[src/rtl/uart_rx.sv]
// uart_rx: 8N1 serial receiver with a small receive FIFO.
//   Recovers frames from the asynchronous rx line using an oversampling
//   enable from the shared baud generator. Start and stop bits are checked.
//   Good bytes are queued in a circular FIFO that is drained with a pop strobe.
// Ports:
//   wb_clk, wb_rst_n  - clock (rising edge), asynchronous active-low reset
//   sample_en         - single-cycle pulse at OVERSAMPLE x baud
//   rx                - asynchronous serial input, idles high
//   re                - pop strobe, one entry per asserted cycle
//   clr               - clears the sticky overrun/frame_err flags
//   data              - FIFO head, 0 when empty
//   ready             - FIFO non-empty
//   count             - number of entries held
//   overrun           - sticky: good byte dropped because the FIFO was full
//   frame_err         - sticky: stop bit sampled low
module uart_rx #(
  parameter int unsigned OVERSAMPLE = 16,
  parameter int unsigned DEPTH      = 4
) (
  input  logic                     wb_clk,
  input  logic                     wb_rst_n,
  input  logic                     sample_en,
  input  logic                     rx,
  input  logic                     re,
  input  logic                     clr,
  output logic [7:0]               data,
  output logic                     ready,
  output logic [$clog2(DEPTH):0]   count,
  output logic                     overrun,
  output logic                     frame_err
);

  localparam int unsigned TW = $clog2(OVERSAMPLE);
  localparam int unsigned AW = $clog2(DEPTH);
  localparam logic [TW-1:0] TICK_HALF = TW'(OVERSAMPLE / 2 - 1);
  localparam logic [TW-1:0] TICK_LAST = TW'(OVERSAMPLE - 1);
  localparam logic [AW:0]   CNT_FULL  = (AW + 1)'(DEPTH);

  typedef enum logic [2:0] {
    S_IDLE,
    S_START,
    S_DATA,
    S_STOP,
    S_BREAK
  } state_t;

  logic          r_sync1, r_sync2;
  logic          w_rx_s;
  state_t        r_state, w_state_nxt;
  logic [TW-1:0] r_tick, w_tick_nxt;
  logic [2:0]    r_bit, w_bit_nxt;
  logic [7:0]    r_shift, w_shift_nxt;
  logic          w_push, w_set_ovr, w_set_ferr;

  logic [7:0]    r_mem [DEPTH];
  logic [AW-1:0] r_wptr, r_rptr;
  logic [AW:0]   r_count;
  logic          w_full, w_pop;
  logic          r_overrun, r_frame_err;

  // Two-flop synchroniser; idles high so reset does not look like a start bit.
  always_ff @(posedge wb_clk or negedge wb_rst_n) begin
    if (!wb_rst_n) begin
      r_sync1 <= 1'b1;
      r_sync2 <= 1'b1;
    end else begin
      r_sync1 <= rx;
      r_sync2 <= r_sync1;
    end
  end
  assign w_rx_s = r_sync2;

  assign w_pop  = re && (r_count != '0);
  assign w_full = (r_count == CNT_FULL);

  always_ff @(posedge wb_clk or negedge wb_rst_n) begin
    if (!wb_rst_n) begin
      r_state <= S_IDLE;
      r_tick  <= '0;
      r_bit   <= '0;
      r_shift <= '0;
    end else begin
      r_state <= w_state_nxt;
      r_tick  <= w_tick_nxt;
      r_bit   <= w_bit_nxt;
      r_shift <= w_shift_nxt;
    end
  end

  always_comb begin
    w_state_nxt = r_state;
    w_tick_nxt  = r_tick;
    w_bit_nxt   = r_bit;
    w_shift_nxt = r_shift;
    w_push      = 1'b0;
    w_set_ovr   = 1'b0;
    w_set_ferr  = 1'b0;
    if (sample_en) begin
      case (r_state)
        S_IDLE: begin
          if (!w_rx_s) begin
            w_state_nxt = S_START;
            w_tick_nxt  = '0;
          end
        end
        S_START: begin
          if (r_tick == TICK_HALF) begin
            if (w_rx_s) begin
              w_state_nxt = S_IDLE;
            end else begin
              w_state_nxt = S_DATA;
              w_tick_nxt  = '0;
              w_bit_nxt   = '0;
            end
          end else begin
            w_tick_nxt = r_tick + TW'(1);
          end
        end
        S_DATA: begin
          if (r_tick == TICK_LAST) begin
            w_shift_nxt = {w_rx_s, r_shift[7:1]};
            w_tick_nxt  = '0;
            w_bit_nxt   = r_bit + 3'd1;
            if (r_bit == 3'd7) w_state_nxt = S_STOP;
          end else begin
            w_tick_nxt = r_tick + TW'(1);
          end
        end
        S_STOP: begin
          if (r_tick == TICK_LAST) begin
            w_tick_nxt = '0;
            if (w_rx_s) begin
              // A pop in the same cycle frees a slot, so a full FIFO still accepts.
              if (!w_full || w_pop) w_push = 1'b1;
              else                  w_set_ovr = 1'b1;
              w_state_nxt = S_IDLE;
            end else begin
              w_set_ferr  = 1'b1;
              w_state_nxt = S_BREAK;
            end
          end else begin
            w_tick_nxt = r_tick + TW'(1);
          end
        end
        S_BREAK: begin
          if (w_rx_s) w_state_nxt = S_IDLE;
        end
        default: w_state_nxt = S_IDLE;
      endcase
    end
  end

  always_ff @(posedge wb_clk) begin
    if (w_push) r_mem[r_wptr] <= r_shift;
  end

  always_ff @(posedge wb_clk or negedge wb_rst_n) begin
    if (!wb_rst_n) begin
      r_wptr  <= '0;
      r_rptr  <= '0;
      r_count <= '0;
    end else begin
      if (w_push) r_wptr <= r_wptr + AW'(1);
      if (w_pop)  r_rptr <= r_rptr + AW'(1);
      case ({w_push, w_pop})
        2'b10:   r_count <= r_count + (AW + 1)'(1);
        2'b01:   r_count <= r_count - (AW + 1)'(1);
        default: r_count <= r_count;
      endcase
    end
  end

  // Set has priority over clear.
  always_ff @(posedge wb_clk or negedge wb_rst_n) begin
    if (!wb_rst_n) begin
      r_overrun   <= 1'b0;
      r_frame_err <= 1'b0;
    end else begin
      if (w_set_ovr)  r_overrun <= 1'b1;
      else if (clr)   r_overrun <= 1'b0;
      if (w_set_ferr) r_frame_err <= 1'b1;
      else if (clr)   r_frame_err <= 1'b0;
    end
  end

  assign data      = (r_count != '0) ? r_mem[r_rptr] : '0;
  assign ready     = (r_count != '0);
  assign count     = r_count;
  assign overrun   = r_overrun;
  assign frame_err = r_frame_err;

endmodule

[config.mk]
export PLATFORM = ihp-sg13g2
export DESIGN_NAME = uart_rx
export DESIGN_NICKNAME = d
export VERILOG_FILES = /design/src/rtl/uart_rx.sv
export SDC_FILE = /design/constraint.sdc
export NUM_CORES = 1
export LEC_CHECK = 0
export BUFFER_PORTS_ARGS = -buffer_cell sg13g2_buf_2
export CAP_MARGIN = 15
export CORE_MARGIN = 20
export CORE_UTILIZATION = 59
export DETAILED_ROUTE_END_ITERATION = 10
export PLACE_DENSITY = 0.87
export SETUP_SLACK_MARGIN = 0.2
export SLEW_MARGIN = 25
export SYNTH_ARGS = -nofsm -noshare
export SYNTH_HDL_FRONTEND = slang
export SYNTH_SLANG_ARGS = --single-unit
[constraint.sdc]
create_clock -name wb_clk -period 1.62 [get_ports wb_clk]
set_input_delay 0.162 -clock wb_clk [delete_from_list [all_inputs] [get_ports wb_clk]]
set_output_delay 0.162 -clock wb_clk [all_outputs]
set_load 0.05 [all_outputs]
# Word-level counts from Yosys, hierarchy flattened
# Memories as Yosys holds them, arrays and structs flattened.
# Cells that the tools add are included.
totals:
  reg_bits: 29
  ramBits: 32
  inputBits: 6
  wordCells: 88
  n_memories: 1
memory_table:
  columns: ["memory", "depth", "word_bits", "read_ports", "rd_ports_with_merged_regs", "write_ports", "line", "rtl"]
  rows:
  - ["r_mem", 4, 8, 1, 0, 1, "55", "logic [7:0] r_mem [DEPTH];"]
op_classes:
  addsub: 6
  eq_ne: 17
  n_mux: 38
  n_reduce_logical: 15
ops:
  columns: ["cell", "count"]
  rows:
  - ["two-way mux 3 bit", 10]
  - ["two-way mux 1 bit", 19]
  - ["one-hot mux 3 bit (5 select lines)", 1]
  - ["inequality test 2 bit, second input constant", 7]
  - ["two-way mux 4 bit", 3]
  - ["one-hot mux 3 bit (2 select lines)", 2]
  - ["one-hot mux 4 bit (3 select lines)", 1]
  - ["equality test 3 bit, second input constant", 3]
  - ["two-way mux 8 bit", 1]
  - ["nonzero test 2 bit", 4]
  - ["AND reduction 7 bit", 1]
  - ["adder 3 x 1 -> 3 bit, second input constant", 2]
  - ["equality test 3 x 2 -> 1 bit, second input constant", 2]
  - ["nonzero test 3 bit", 2]
  - ["AND reduction 5 bit", 1]
  - ["adder 2 x 1 -> 2 bit, second input constant", 2]
  - ["adder 4 x 1 -> 4 bit, second input constant", 1]
  - ["equality test 4 x 3 -> 1 bit, second input constant", 1]
  - ["equality test 4 bit, second input constant", 1]
  - ["equality test 3 x 1 -> 1 bit, second input constant", 1]
  - ["logical NOT 3 bit", 1]
  - ["AND reduction 3 bit", 1]
  - ["subtractor 3 x 1 -> 3 bit, second input constant", 1]
  - ["equality test 2 x 1 -> 1 bit, second input constant", 1]
  - ["7 further kinds", 7]

# Longest topological paths before layout
# Gate-level depths: netlist (run 1).
logic_depth:
  word_depth: 10
  mapped_depth: 7
  mapped_depth_nobuf: 5

# Least setup slack after synthesis (run 1)
# No wires, ideal clock.
synth_path:
  path_kind: "register to register"
  startpoint: "register r_count[0] (netlist: count[0])"
  endpoint: "register r_rptr[1]"
  setup_ns: 0.129
  arrival_ns: 1.290
  path_slack_ns: 0.201
  stages_incl_launch_ff: 6
  cell_sequence: "dfrbpq_1 > buf_1 > nor3_1 > inv_1 > nand3_1 > xnor2_1"
synth_between:
  elab_chain_len: 2
synth_rtl:
  columns: ["element", "line", "rtl"]
  rows:
  - ["start: declaration", "57", "logic [AW:0] r_count;"]
  - ["start signal: assignment", "166", "2'b10: r_count <= r_count + (AW + 1)'(1);"]
  - ["start signal: assignment", "167", "2'b01: r_count <= r_count - (AW + 1)'(1);"]
  - ["start signal: assignment", "168", "default: r_count <= r_count;"]
  - ["nonzero test 3 bit", null, null]
  - ["via ready", "27", "output logic ready,"]
  - ["logical AND 1 bit", "73", "assign w_pop = re && (r_count != '0);"]
  - ["end signal: assignment", "164", "if (w_pop) r_rptr <= r_rptr + AW'(1);"]
  - ["end: declaration", "56", "logic [AW-1:0] r_wptr, r_rptr;"]
# The timed path passes the listed nets, and every way through them passes these cells.
# A chain may end at the register's enable or synchronous reset.

# Worst setup path in the final report (run 1)
layout_path:
  startpoint: "register r_tick[0]"
  endpoint: "register r_shift[4]"
layout_between:
  elab_chain_len: 2
layout_rtl:
  columns: ["element", "line", "rtl"]
  rows:
  - ["start: declaration", "50", "logic [TW-1:0] r_tick, w_tick_nxt;"]
  - ["start signal: assignment", "84", "r_tick <= w_tick_nxt;"]
  - ["equality test 4 bit", "120", "if (r_tick == TICK_LAST) begin"]
  - ["AND reduction 3 bit (no source line)", null, null]
  - ["end signal: assignment", "86", "r_shift <= w_shift_nxt;"]
  - ["end: declaration", "52", "logic [7:0] r_shift, w_shift_nxt;"]
# No other way between the ends.

==> key figures, run 1 <==
Worst setup path
  – CP Launch Point: r_tick[0]
  – Crit path depth: 6
  – Worst-path maximum fanout: 8
  – Slowest stage delay, CP: 0.23 ns
  – Critical Path Slowest Stage Cell: dfrbpq_1
  – Crit-path cells: nand3_1 > buf_1 > nor2_1 > nand3_1 > buf_1 > mux2_1
  – Buf+Inv Stages, Crit Path: 2
  – Crit path capture: r_shift[4]
  – Required time worst endpoint: 1.83 ns
  – R2r startpoint: r_tick[0]
  – Endpoint class of the critical path: flop
  – CP Launch Type: flop
  – R2R depth: 6
  – R2R Setup Slk: 0.29 ns
  – R2R Path End: r_shift[4]
  – Crit Path Class: flop to flop
  – Arrival time at the worst endpoint: around 1.5 ns
  – Delay-heaviest family, CP: simple AND/OR/NAND/NOR gates

Yosys
  – Distinct cells, synth: 31
  – Synth Cell Area: 0.005338 sq mm
  – Warnings, synthesis: 1
  – Seq/Total Area, Yosys: 0.5598
  – Syn Inst Count: 245
  – Synth Area per Inst: between 20 and 25 sq um
  – Predominant post-synthesis flop cell: dfrbpq_1
  – Seq cells post-synth: 61

Global route
  – GRT overflow: 0
  – Largest net degree at the start of global routing: 17
  – First-pass GRT wire length: 12710 um
  – Initial antenna violation count: 0
  – Vias in the first global route: about 2000
  – All-Layer GR Usage: 0.06489

STA
  – Pins Over Slew Limit: 0
  – Setup violations, final: 0
  – Part of the cycle the worst path needs: 0.8206
  – Min Tclk post-route: between 1 and 1.5 ns
  – RSZ-0062 raised after global routing: true
  – Fin Setup TNS: 0 ns
  – Hold Fails Final Rpt: 0
  – Skew final: 0.003710 ns
  – Slew Limit Headroom: 0.8800
  – Final Worst Setup Slack: 0.2906 ns
  – FMAX: 752.2 MHz
  – Worst-Margin Slew: about 0.3 ns
  – Max-fanout violation count: 1

Die
  – Core area: 0.008578 sq mm
  – Initial core utilization: 0.6223
  – Die X: 135.1 um
  – Chip height: 135.1 um
  – Boundary Pins: 20
  – Tap cells: 0
  – Die area: 0.01826 sq mm
  – Rows: 24

Power
  – Power Dens Cells: about 580 mW/mm^2
  – VDD IR-drop max: approximately 7.0 mV
  – P_leak: 190.0 nW

CTS
  – Htree depth: 4
  – CTS clk-pin slew, worst paths: around 0.03 ns
  – Clock Sinks: 61
  – CTS Buf Count: 17
  – Clock buffer depth: 2
  – CTS Root Cell: buf_4
  – Clk Latency, worst-skew pair: 0.33 ns
  – Post-CTS Setup Repair Bufs: 0
  – CTS tree: done

Finish
  – Final #Nets: approximately 330
  – Antenna cell count: 0
  – Layout cell share with drive strength beyond 1: 0.1442
  – Layout area overhead: 16.86%

Route
  – Via/cell ratio: 5.942
  – Routed Antenna Nets: 0
  – Initial DRC count: 92
  – Routed len/inst: 23.86 um
  – DRC: 0
  – Metal3 Wirelength: 3117 um
  – DR WL Metal4: 103 um
  – Metal2 Wirelength: 4556 um
  – Pre-Repair DR Iteration Count: 4
  – Vias: 1937
  – Post-Route WL: 7777 um

Run status
  – Failing checks: max-fanout violations
  – Status: complete, but fails checks

Min path
  – Hold crit path type: input pin to flop

Placed design
  – IO Port Bufs: 19
  – HPWL Detailed: 5795 um
  – Post-place setup slack: 0.2687 ns
  – Placer Congestion: 0.4723

Run
  – Max-cap check violation count: 0
## worst min-delay path by stage
stage / endpoint / start / slack, ns / depth (start not counted)
finish: frame_err / clr / 0.03 / 3
global route: r_sync1 / wb_rst_n / 0.02 / 1
CTS: frame_err / clr / 0.02 / 3
detailed placement: r_sync2 / r_sync1 / 0.19 / 0
global placement: r_sync2 / r_sync1 / 0.18 / 0
floorplan: r_sync2 / r_sync1 / 0.18 / 0
## synth_stat cells (all sizes together) (3+ instances only)
| cell | count | share of area |
|---|---|---|
| dfrbpq | 61 | 0.56 |
| mux2 | 43 | 0.15 |
| nor2b | 18 | 0.031 |
| o21ai | 15 | 0.025 |
| buf | 13 | 0.023 |
| nand2 | 12 | 0.017 |
| inv | 10 | 0.010 |
| nand3 | 9 | 0.015 |
| nor2 | 9 | 0.012 |
| mux4 | 8 | 0.057 |
| nor3 | 7 | 0.013 |
| xnor2 | 7 | 0.019 |
| a21oi | 6 | 0.010 |
| nand3b | 6 | 0.014 |
| and2 | 5 | 0.0085 |
| a21o | 3 | 0.0071 |
| nor4 | 3 | 0.0082 |
## power by group
part | switching (W) | internal, W | total (W)
sequential | 0.0000489 | 0.00211 | 0.00216
clock | 0.000408 | 0.000747 | 0.00116
combinational | 0.000139 | 0.000144 | 0.000283
total | 0.000597 | 0.00300 | 0.00360
## per-layer routing
| metal | GRT usage | part of all wire | vias up |
|---|---|---|---|
| Metal4 | 0 | 0.013 | 0 |
| Metal3 | 0.08956 | 0.40 | 31 |
| Metal2 | 0.1818 | 0.59 | 856 |
| Metal5 | 0 | 0 | - |
| Metal1 | - | - | 1050 |
## per-stage QoR
step / hold slack (ns) / util / power (W) / cell area (sq um) / instances
2_1_floorplan: 0.1836 / - / 0.002388 / 5563 / 276
3_3_place_gp: 0.1837 / 0.6736 / 0.002437 / 5779 / 305
3_5_place_dp: 0.1901 / 0.6736 / 0.002449 / 5779 / 305
4_1_cts: 0.01981 / 0.7250 / 0.003616 / 6220 / 326
5_1_grt: 0.01849 / 0.7272 / 0.003717 / 6238 / 326
6_report: 0.03218 / 0.7272 / 0.003600 / 6238 / 326
## placed cells by master, fill, tap and decap left out
cell type / netlist / layout
dlygate4sd3_1: 0 / 1
inv_1: 10 / 13
nor2b_1: 18 / 18
tiehi: 1 / 32
buf_1: 10 / 20
nand3b_1: 6 / 6
and3_1: 2 / 1
nor4_2: 1 / 1
nand2_1: 11 / 11
nor2_1: 9 / 9
nand3_1: 9 / 9
mux2_2: 1 / 1
buf_4: 2 / 2
nor3_1: 6 / 5
dfrbpq_2: 0 / 2
a21o_1: 3 / 3
nand4_1: 1 / 1
o21ai_1: 15 / 15
or4_1: 1 / 1
dfrbpq_1: 61 / 59
and2_1: 5 / 5
a22oi_1: 2 / 2
or3_1: 1 / 1
buf_2: 0 / 20
a221oi_1: 1 / 1
a21oi_1: 6 / 6
and3_2: 0 / 1
nand2_2: 1 / 1
nor4_1: 2 / 2
nand2b_1: 1 / 1
xnor2_1: 7 / 7
mux4_1: 8 / 8
buf_8: 1 / 17
mux2_1: 42 / 42
nor3_2: 1 / 2
## worst min-delay path, cell delays in order
cell,delay [ns]
buf_2,0.06
nor2b_1,0.03
a21o_1,0.07
## state kept, by name, indices dropped and copies added (netlist names)
register and flops:
r_sync2 1, count 3, r_state 3, r_sync1 1, r_rptr 2, overrun 1
frame_err 1, r_tick 4, r_mem 32, r_shift 8, r_bit 3, r_wptr 2
## cells by family after synthesis
family,count (synthesis),synth area share
other cells,1,0.001360
buf+inv,23,0.03365
flops,61,0.5598
simple gates,75,0.1329
compound gates,27,0.04961
mux,51,0.2036
xor+xnor,7,0.01903
## what timing repair did
action                     4_1_cts  5_1_grt
setup endpoints to repair        8       17
hold buffers                     1        0
cloned                           0        0
hold endpoints to repair         1        0
gates resized for setup          3        6
## final cells by class
| cell class | count | area [sq um] |
|---|---|---|
| flip-flops and latches | 61 | 2992 |
| clock buffers | 17 | 391.9 |
| inverters | 10 | 54.43 |
| multi-input cells | 160 | 2170 |
| tie cells | 32 | 232.2 |
| clock inverters | 3 | 16.33 |
| fillers | 350 | 2341 |
| repair buffers | 43 | 381.0 |
Power figures use the tool's default switching activity.
==> inputs of run 2 (changes only) <==
- CORE_UTILIZATION: 59 -> 53
- PLACE_DENSITY: 0.87 -> 0.83
- clock period: 1.62 -> 1.2 ns (I/O delays scaled with it)
==> key figures, run 2 (synthesized netlist as in run 1, its figures left out) <==
Placed design
  – Post-place setup slack: -0.05962 ns (-0.3284 ns)
  – Dpl cell area: 0.006009 sq mm (+4.0%)
  – Placer Congestion: 0.4737 (+0.30%)
  – HPWL Detailed: 6080 um (+4.9%)
  – IO Port Bufs: 19 (unchanged)

Global route
  – First-pass GRT wire length: 14910 um (+17%)
  – Largest net degree at the start of global routing: 17 (unchanged)
  – Initial antenna violation count: 0 (unchanged)
  – All-Layer GR Usage: 0.06839 (+0.003509)
  – GRT overflow: 0 (unchanged)
  – Vias in the first global route: 2303 (+14%)

Worst setup path
  – Endpoint class of the critical path: flop
  – Crit-path cells: nand3_1 > nor4_2 > and2_2 > and3_1 > buf_8 > mux2_1
  – Critical Path Slowest Stage Cell: nor4_2
  – CP Launch Point: r_tick[2]
  – Slowest stage delay, CP: 0.20 ns (-0.03 ns)
  – Worst-path maximum fanout: 8 (unchanged)
  – Required time worst endpoint: 1.40 ns (-0.43 ns)
  – Crit Path Class: flop to flop
  – Arrival time at the worst endpoint: 1.46 ns (-0.08 ns)
  – R2r startpoint: r_tick[2]
  – CP Launch Type: flop

Route
  – Routed len/inst: 26.33 um (+10%)
  – Pre-Repair DR Iteration Count: 4 (unchanged)
  – Via/cell ratio: 6.084 (+2.4%)
  – Vias: 2233 (+15%)
  – Routed Antenna Nets: 0 (unchanged)
  – Post-Route WL: 9664 um (+24%)
  – Initial DRC count: 170 (+85%)
  – DRC: 0 (unchanged)

STA
  – Slew Limit Headroom: 0.9077 (+0.02769)
  – Skew final: 0.003512 ns (-0.0001981 ns)
  – Hold Fails Final Rpt: 0 (unchanged)
  – Worst hold margin: 0.01735 ns (-0.01483 ns)
  – Min Tclk post-route: 1.258 ns (-0.07102 ns)
  – Setup violations, final: 37 (+37)
  – Worst-Margin Slew: 0.2315 ns (-0.06943 ns)
  – FMAX: 794.7 MHz (+5.6%)
  – Max-fanout violation count: 1 (unchanged)
  – Fin Setup TNS: -1.203 ns (-1.203 ns)
  – Final Worst Setup Slack: -0.05836 ns (-0.3490 ns)
  – Part of the cycle the worst path needs: 1.049 (+0.2280)
  – RSZ-0062 raised after global routing: true
  – Pins Over Slew Limit: 0 (unchanged)

CTS
  – CTS Buf Count: 17 (unchanged)
  – CTS clk-pin slew, worst paths: 0.03 ns (about the same)
  – Clock buffer depth: 2 (unchanged)
  – CTS tree: done
  – Clock Sinks: 61 (unchanged)
  – CTS Root Cell: buf_4
  – Htree depth: 4 (unchanged)
  – Clk Latency, worst-skew pair: 0.33 ns (about the same)

Finish
  – Fillers: 330 (-5.7%)
  – Top Registers: r_mem (32), r_shift (8), r_tick (4)
  – Layout cell share with drive strength beyond 1: 0.2725 (+0.1283)
  – Fin area: 0.007120 sq mm (+14%)
  – Layout area overhead: 33.38%
  – Area of the multi-input gates: 0.002270 sq mm (+4.6%)
  – Commonest cells after routing, fill and taps aside: 50 x dfrbpq_1, 42 x mux2_1, 37 x buf_8, 37 x buf_1, 32 x tiehi
  – Antenna cell count: 0 (unchanged)
  – Most common cell after layout, fill and taps aside: dfrbpq_1
  – Final #Nets: 360 (+8.8%)
  – Largest register by flop count: r_mem
  – Largest register FFs: 32 (unchanged)
  – Register Area: 0.003008 sq mm (+0.55%)

Die
  – Chip height: 140.4 um (+3.9%)
  – Die area: 0.01970 sq mm (+7.9%)
  – Tap cells: 0 (unchanged)
  – Rows: 25 (+4.2%)
  – Die X: 140.4 um (+3.9%)
  – Core area: 0.009435 sq mm (+10%)
  – Boundary Pins: 20 (unchanged)
  – Initial core utilization: 0.5658 (-0.05648)

Power
  – Total power draw: 0.005248 W (+46%)
  – Power Dens Cells: 737.1 mW/mm^2 (+28%)
  – P_leak: 217.5 nW (+14%)
  – VDD IR-drop max: 5.339 mV (-24%)

Min path
  – Hold crit path type: input pin to flop
  – Source of the worst hold timing path: re

Run
  – Max-cap check violation count: 0 (unchanged)

Run status
  – Status: complete, but fails checks
  – Failing checks: max-fanout violations, negative setup slack
==> run 2: cell count changes in the layout (fill, tap and decap cells not counted), moves of 3 or more <==
cell / delta
nor3_2: +4
nor2b_2: +12
buf_16: +3
nor3_1: -4
buf_1: +17
buf_8: +20
nor2b_1: -12
dfrbpq_1: -9
nor2_1: -3
dfrbpq_2: +9
nor2_2: +3
==> run 2: what timing repair did <==
item                                    in CTS  in global routing
resized for setup                           57                 11
setup buffers                               10                  5
pin swaps                                   16                  8
hold buffers                                 3                  0
hold endpoints to repair                     4                  0
endpoints found under the setup margin      63                 63
==> run 2: per-layer routing <==
| layer | wire, um | track usage |
|---|---|---|
| Metal5 | 4 | 0 |
| Metal3 | 3877 | 0.09755 |
| Metal2 | 5532 | 0.1873 |
| Metal4 | 249 | 0 |
==> run 2: path summary, 6_finish.rpt <==
| path | to | slack (ns) | depth (start not counted) |
|---|---|---|---|
| max reg2reg | r_mem[3][7] | -0.06 | 6 |
| min reg2reg | r_sync2 | 0.20 | 0 |
| max | r_mem[3][7] | -0.06 | 6 |
| max in group asynchronous | count[0] | 0.87 | 2 |
| min | r_rptr[1] | 0.02 | 3 |
| min in group asynchronous | r_shift[7] | 0.03 | 1 |
==> run 2: critical path, delay by kind of cell (launching register included) <==
kind / cells / cell delay [ns]
flip-flops: 1 / 0.19
AND/OR/NAND/NOR: 4 / 0.66
multiplexers: 1 / 0.17
buffers and inverters: 1 / 0.10
==> run 2: final cells by class <==
| cell class | count | area share |
|---|---|---|
| clock buffers | 29 | 0.06728 |
| clock inverters | 3 | 0.002294 |
| inverters | 10 | 0.008410 |
| multi-input cells | 160 | 0.3188 |
| flip-flops and latches | 61 | 0.4225 |
| tie cells | 32 | 0.03262 |
| repair buffers | 72 | 0.1481 |
==> run 2: report_power, final <==
part | internal, W | total (W) | switching (W)
Clock | 0.00112 | 0.00173 | 0.000609
Combinational | 0.000350 | 0.000617 | 0.000266
Sequential | 0.00286 | 0.00290 | 0.0000383
==> run 2: stage by stage <==
step	util	instances
final	0.7546	367
after detailed placement	0.6369	317
after global routing	0.7546	367
after global placement	0.6369	317
after CTS	0.7431	362
after floorplan	-	276
==> inputs of run 3 (changes only) <==
- CORE_MARGIN: 20 -> not set
- SKIP_LAST_GASP: not set -> 1
==> key figures, run 3 (synthesized netlist as in run 1, its figures left out) <==
CTS
  – CTS clk-pin slew, worst paths: 0.03 ns (about the same)
  – Htree depth: 4 (unchanged)
  – Clock buffer depth: 2 (unchanged)
  – CTS tree: done
  – Clk Latency, worst-skew pair: 0.32 ns (about the same)
  – CTS Buf Count: 17 (unchanged)
  – Clock Sinks: 61 (unchanged)
  – CTS Root Cell: buf_4

Finish
  – Top Registers: r_mem (32), r_shift (8), r_tick (4)
  – Largest register by flop count: r_mem
  – Final #Nets: 372 (+3.3%)
  – Layout cell share with drive strength beyond 1: 0.2929 (+0.02040)
  – Layout Utilization: 0.7356 (-0.01904)
  – Most common cell after layout, fill and taps aside: dfrbpq_1
  – Largest register FFs: 32 (unchanged)
  – Layout area overhead: 35.21%
  – Fin area: 0.007218 sq mm (+1.4%)
  – Commonest cells after routing, fill and taps aside: 50 x dfrbpq_1, 42 x mux2_1, 42 x buf_1, 41 x buf_8, 32 x tiehi
  – Final Non-Filler Cells: 379 (+3.3%)
  – Antenna cell count: 0 (unchanged)

Route
  – Pre-Repair DR Iteration Count: 4 (unchanged)
  – DRC: 0 (unchanged)
  – Via/cell ratio: 5.770 (-5.2%)
  – Vias: 2187 (-2.1%)
  – Routed len/inst: 24.17 um (-8.2%)
  – Initial DRC count: 143 (-16%)
  – Post-Route WL: 9160 um (-5.2%)
  – Routed Antenna Nets: 0 (unchanged)

Power
  – Power Dens Cells: 721.0 mW/mm^2 (-2.2%)
  – Net Sw Power: 0.0008935 W (-2.2%)
  – Clock share of power: 0.331 (about the same)
  – VDD IR-drop max: 5.827 mV (+9.1%)
  – P_leak: 230.1 nW (+5.8%)
  – Sw frac: 0.1717 (-0.002414)
  – Sequential fraction of design power: 0.557 (+0.004)
  – Internal power: 0.004310 W (-0.55%)
  – Power share of the combinational group: 0.111 (-0.006)

Run status
  – Status: complete, but fails checks
  – Failing checks: max-fanout violations, negative setup slack

Die
  – Die X: 135.4 um (-3.6%)
  – Rows: 26 (+4.0%)
  – Chip height: 135.4 um (-3.6%)
  – Tap cells: 0 (unchanged)
  – Boundary Pins: 20 (unchanged)
  – Die area: 0.01832 sq mm (-7.0%)
  – Core area: 0.009812 sq mm (+4.0%)
  – Initial core utilization: 0.5440 (-0.02176)

Global route
  – Largest net degree at the start of global routing: 17 (unchanged)
  – Most used routing layer: Metal2
  – Vias in the first global route: 2217 (-3.7%)
  – GRT overflow: 0 (unchanged)
  – All-Layer GR Usage: 0.07219 (+0.003797)
  – Metal2 Use GR: 0.2064 (+0.01905)
  – Initial antenna violation count: 0 (unchanged)
  – First-pass GRT wire length: 14540 um (-2.5%)
  – Routing usage on Metal3: 0.09588 (-0.001675)
  – Metal4 Use GR: 0 (unchanged)

Worst setup path
  – Critical Path Slowest Stage Cell: nand3_1
  – Endpoint class of the critical path: flop
  – Buf+Inv Stages, Crit Path: 2 (+1)
  – Arrival time at the worst endpoint: 1.41 ns (-0.05 ns)
  – Cell mode on critical path: mux2_1
  – Slowest stage delay, CP: 0.21 ns (about the same)
  – Crit-path cells: buf_1 > buf_8 > mux2_1 > a221oi_1 > nand3_1 > mux2_1
  – Required time worst endpoint: 1.41 ns (about the same)
  – Worst-path maximum fanout: 8 (unchanged)
  – Crit Path Class: flop to flop
  – R2R Setup Slk: -0.007 ns (+0.05 ns)
  – CP Launch Type: flop
  – Delay-heaviest family, CP: multiplexers

Placed design
  – HPWL Detailed: 5943 um (-2.3%)
  – Post-place setup slack: -0.003154 ns (+0.05647 ns)
  – Placed cell count: 318 (+0.32%)
  – IO Port Bufs: 19 (unchanged)
  – Placer Congestion: 0.4553 (-3.9%)
  – Dpl cell area: 0.005993 sq mm (-0.27%)

STA
  – Hold Fails Final Rpt: 0 (unchanged)
  – Worst-Margin Slew: 0.2146 ns (-0.01690 ns)
  – Slew Limit Headroom: 0.9144 (+0.006740)
  – Max-fanout violation count: 1 (unchanged)
  – Skew final: 0.004237 ns (+0.0007256 ns)
  – Part of the cycle the worst path needs: 1.006 (-0.04243)
  – Fin Setup TNS: -0.01214 ns (+1.190 ns)
  – FMAX: 828.2 MHz (+4.2%)
  – Pins Over Slew Limit: 0 (unchanged)
  – Setup violations, final: 2 (-95%)
  – Min Tclk post-route: 1.207 ns (-0.05091 ns)
  – RSZ-0062 raised after global routing: true
  – Final Worst Setup Slack: -0.007450 ns (+0.05091 ns)

Min path
  – Hold crit path type: input pin to flop

Run
  – Max-cap check violation count: 0 (unchanged)
==> run 3: layer usage <==
layer / vias to the layer above / wire length (um)
Metal5: - / 0
Metal1: 1150 / -
Metal2: 978 / 5580
Metal4: 0 / 317
Metal3: 59 / 3262
==> run 3: repair_timing <==
item | CTS | global route
pin swaps | 18 | 18
hold buffers | 2 | 0
resized for setup | 66 | 21
setup buffers | 23 | 4
endpoints found under the hold margin | 2 | 0
setup endpoints to repair | 64 | 65
gates cloned | 0 | 0
==> run 3: path summary, 6_finish.rpt <==
kind / from / to / cells past startpoint
max in group asynchronous: wb_rst_n / r_sync2 / 2
max: r_state[2] / r_state[0] / 6
max reg2reg: r_state[2] / r_state[0] / 6
min reg2reg: r_sync1 / r_sync2 / 0
min: re / r_rptr[0] / 3
min in group asynchronous: wb_rst_n / r_bit[1] / 1
==> run 3: per-stage QoR <==
| step | total power (W) | hold slack [ns] |
|---|---|---|
| 5_1_grt | 0.005379 | 0.01254 |
| 2_1_floorplan | 0.003234 | 0.1708 |
| 6_report | 0.005204 | 0.02215 |
| 3_3_place_gp | 0.003329 | 0.1891 |
| 3_5_place_dp | 0.003344 | 0.1883 |
| 4_1_cts | 0.005159 | 0.007643 |
==> run 3: cell type report <==
type | instances | area [sq um]
flip-flops and latches | 61 | 3008
clock buffers | 29 | 479.0
inverters | 10 | 65.32
fillers | 375 | 2595
clock inverters | 3 | 16.33
multi-input cells | 160 | 2273
tie cells | 32 | 232.2
repair buffers | 84 | 1143
==> run 3: tightest hold or removal path, cell delays in order <==
cell and delay (ns):
buf_2 0.07, nand2_1 0.04, xnor2_1 0.07
==> run 3: power groups by stage <==
stage	combinational (W)	sequential [W]	clock (W)
after floorplan	0.000314	0.00292	0
after global placement	0.000415	0.00291	0
after detailed placement	0.000426	0.00292	0
after CTS	0.000527	0.00289	0.00174
after global routing	0.000631	0.00290	0.00184
final	0.000580	0.00290	0.00172
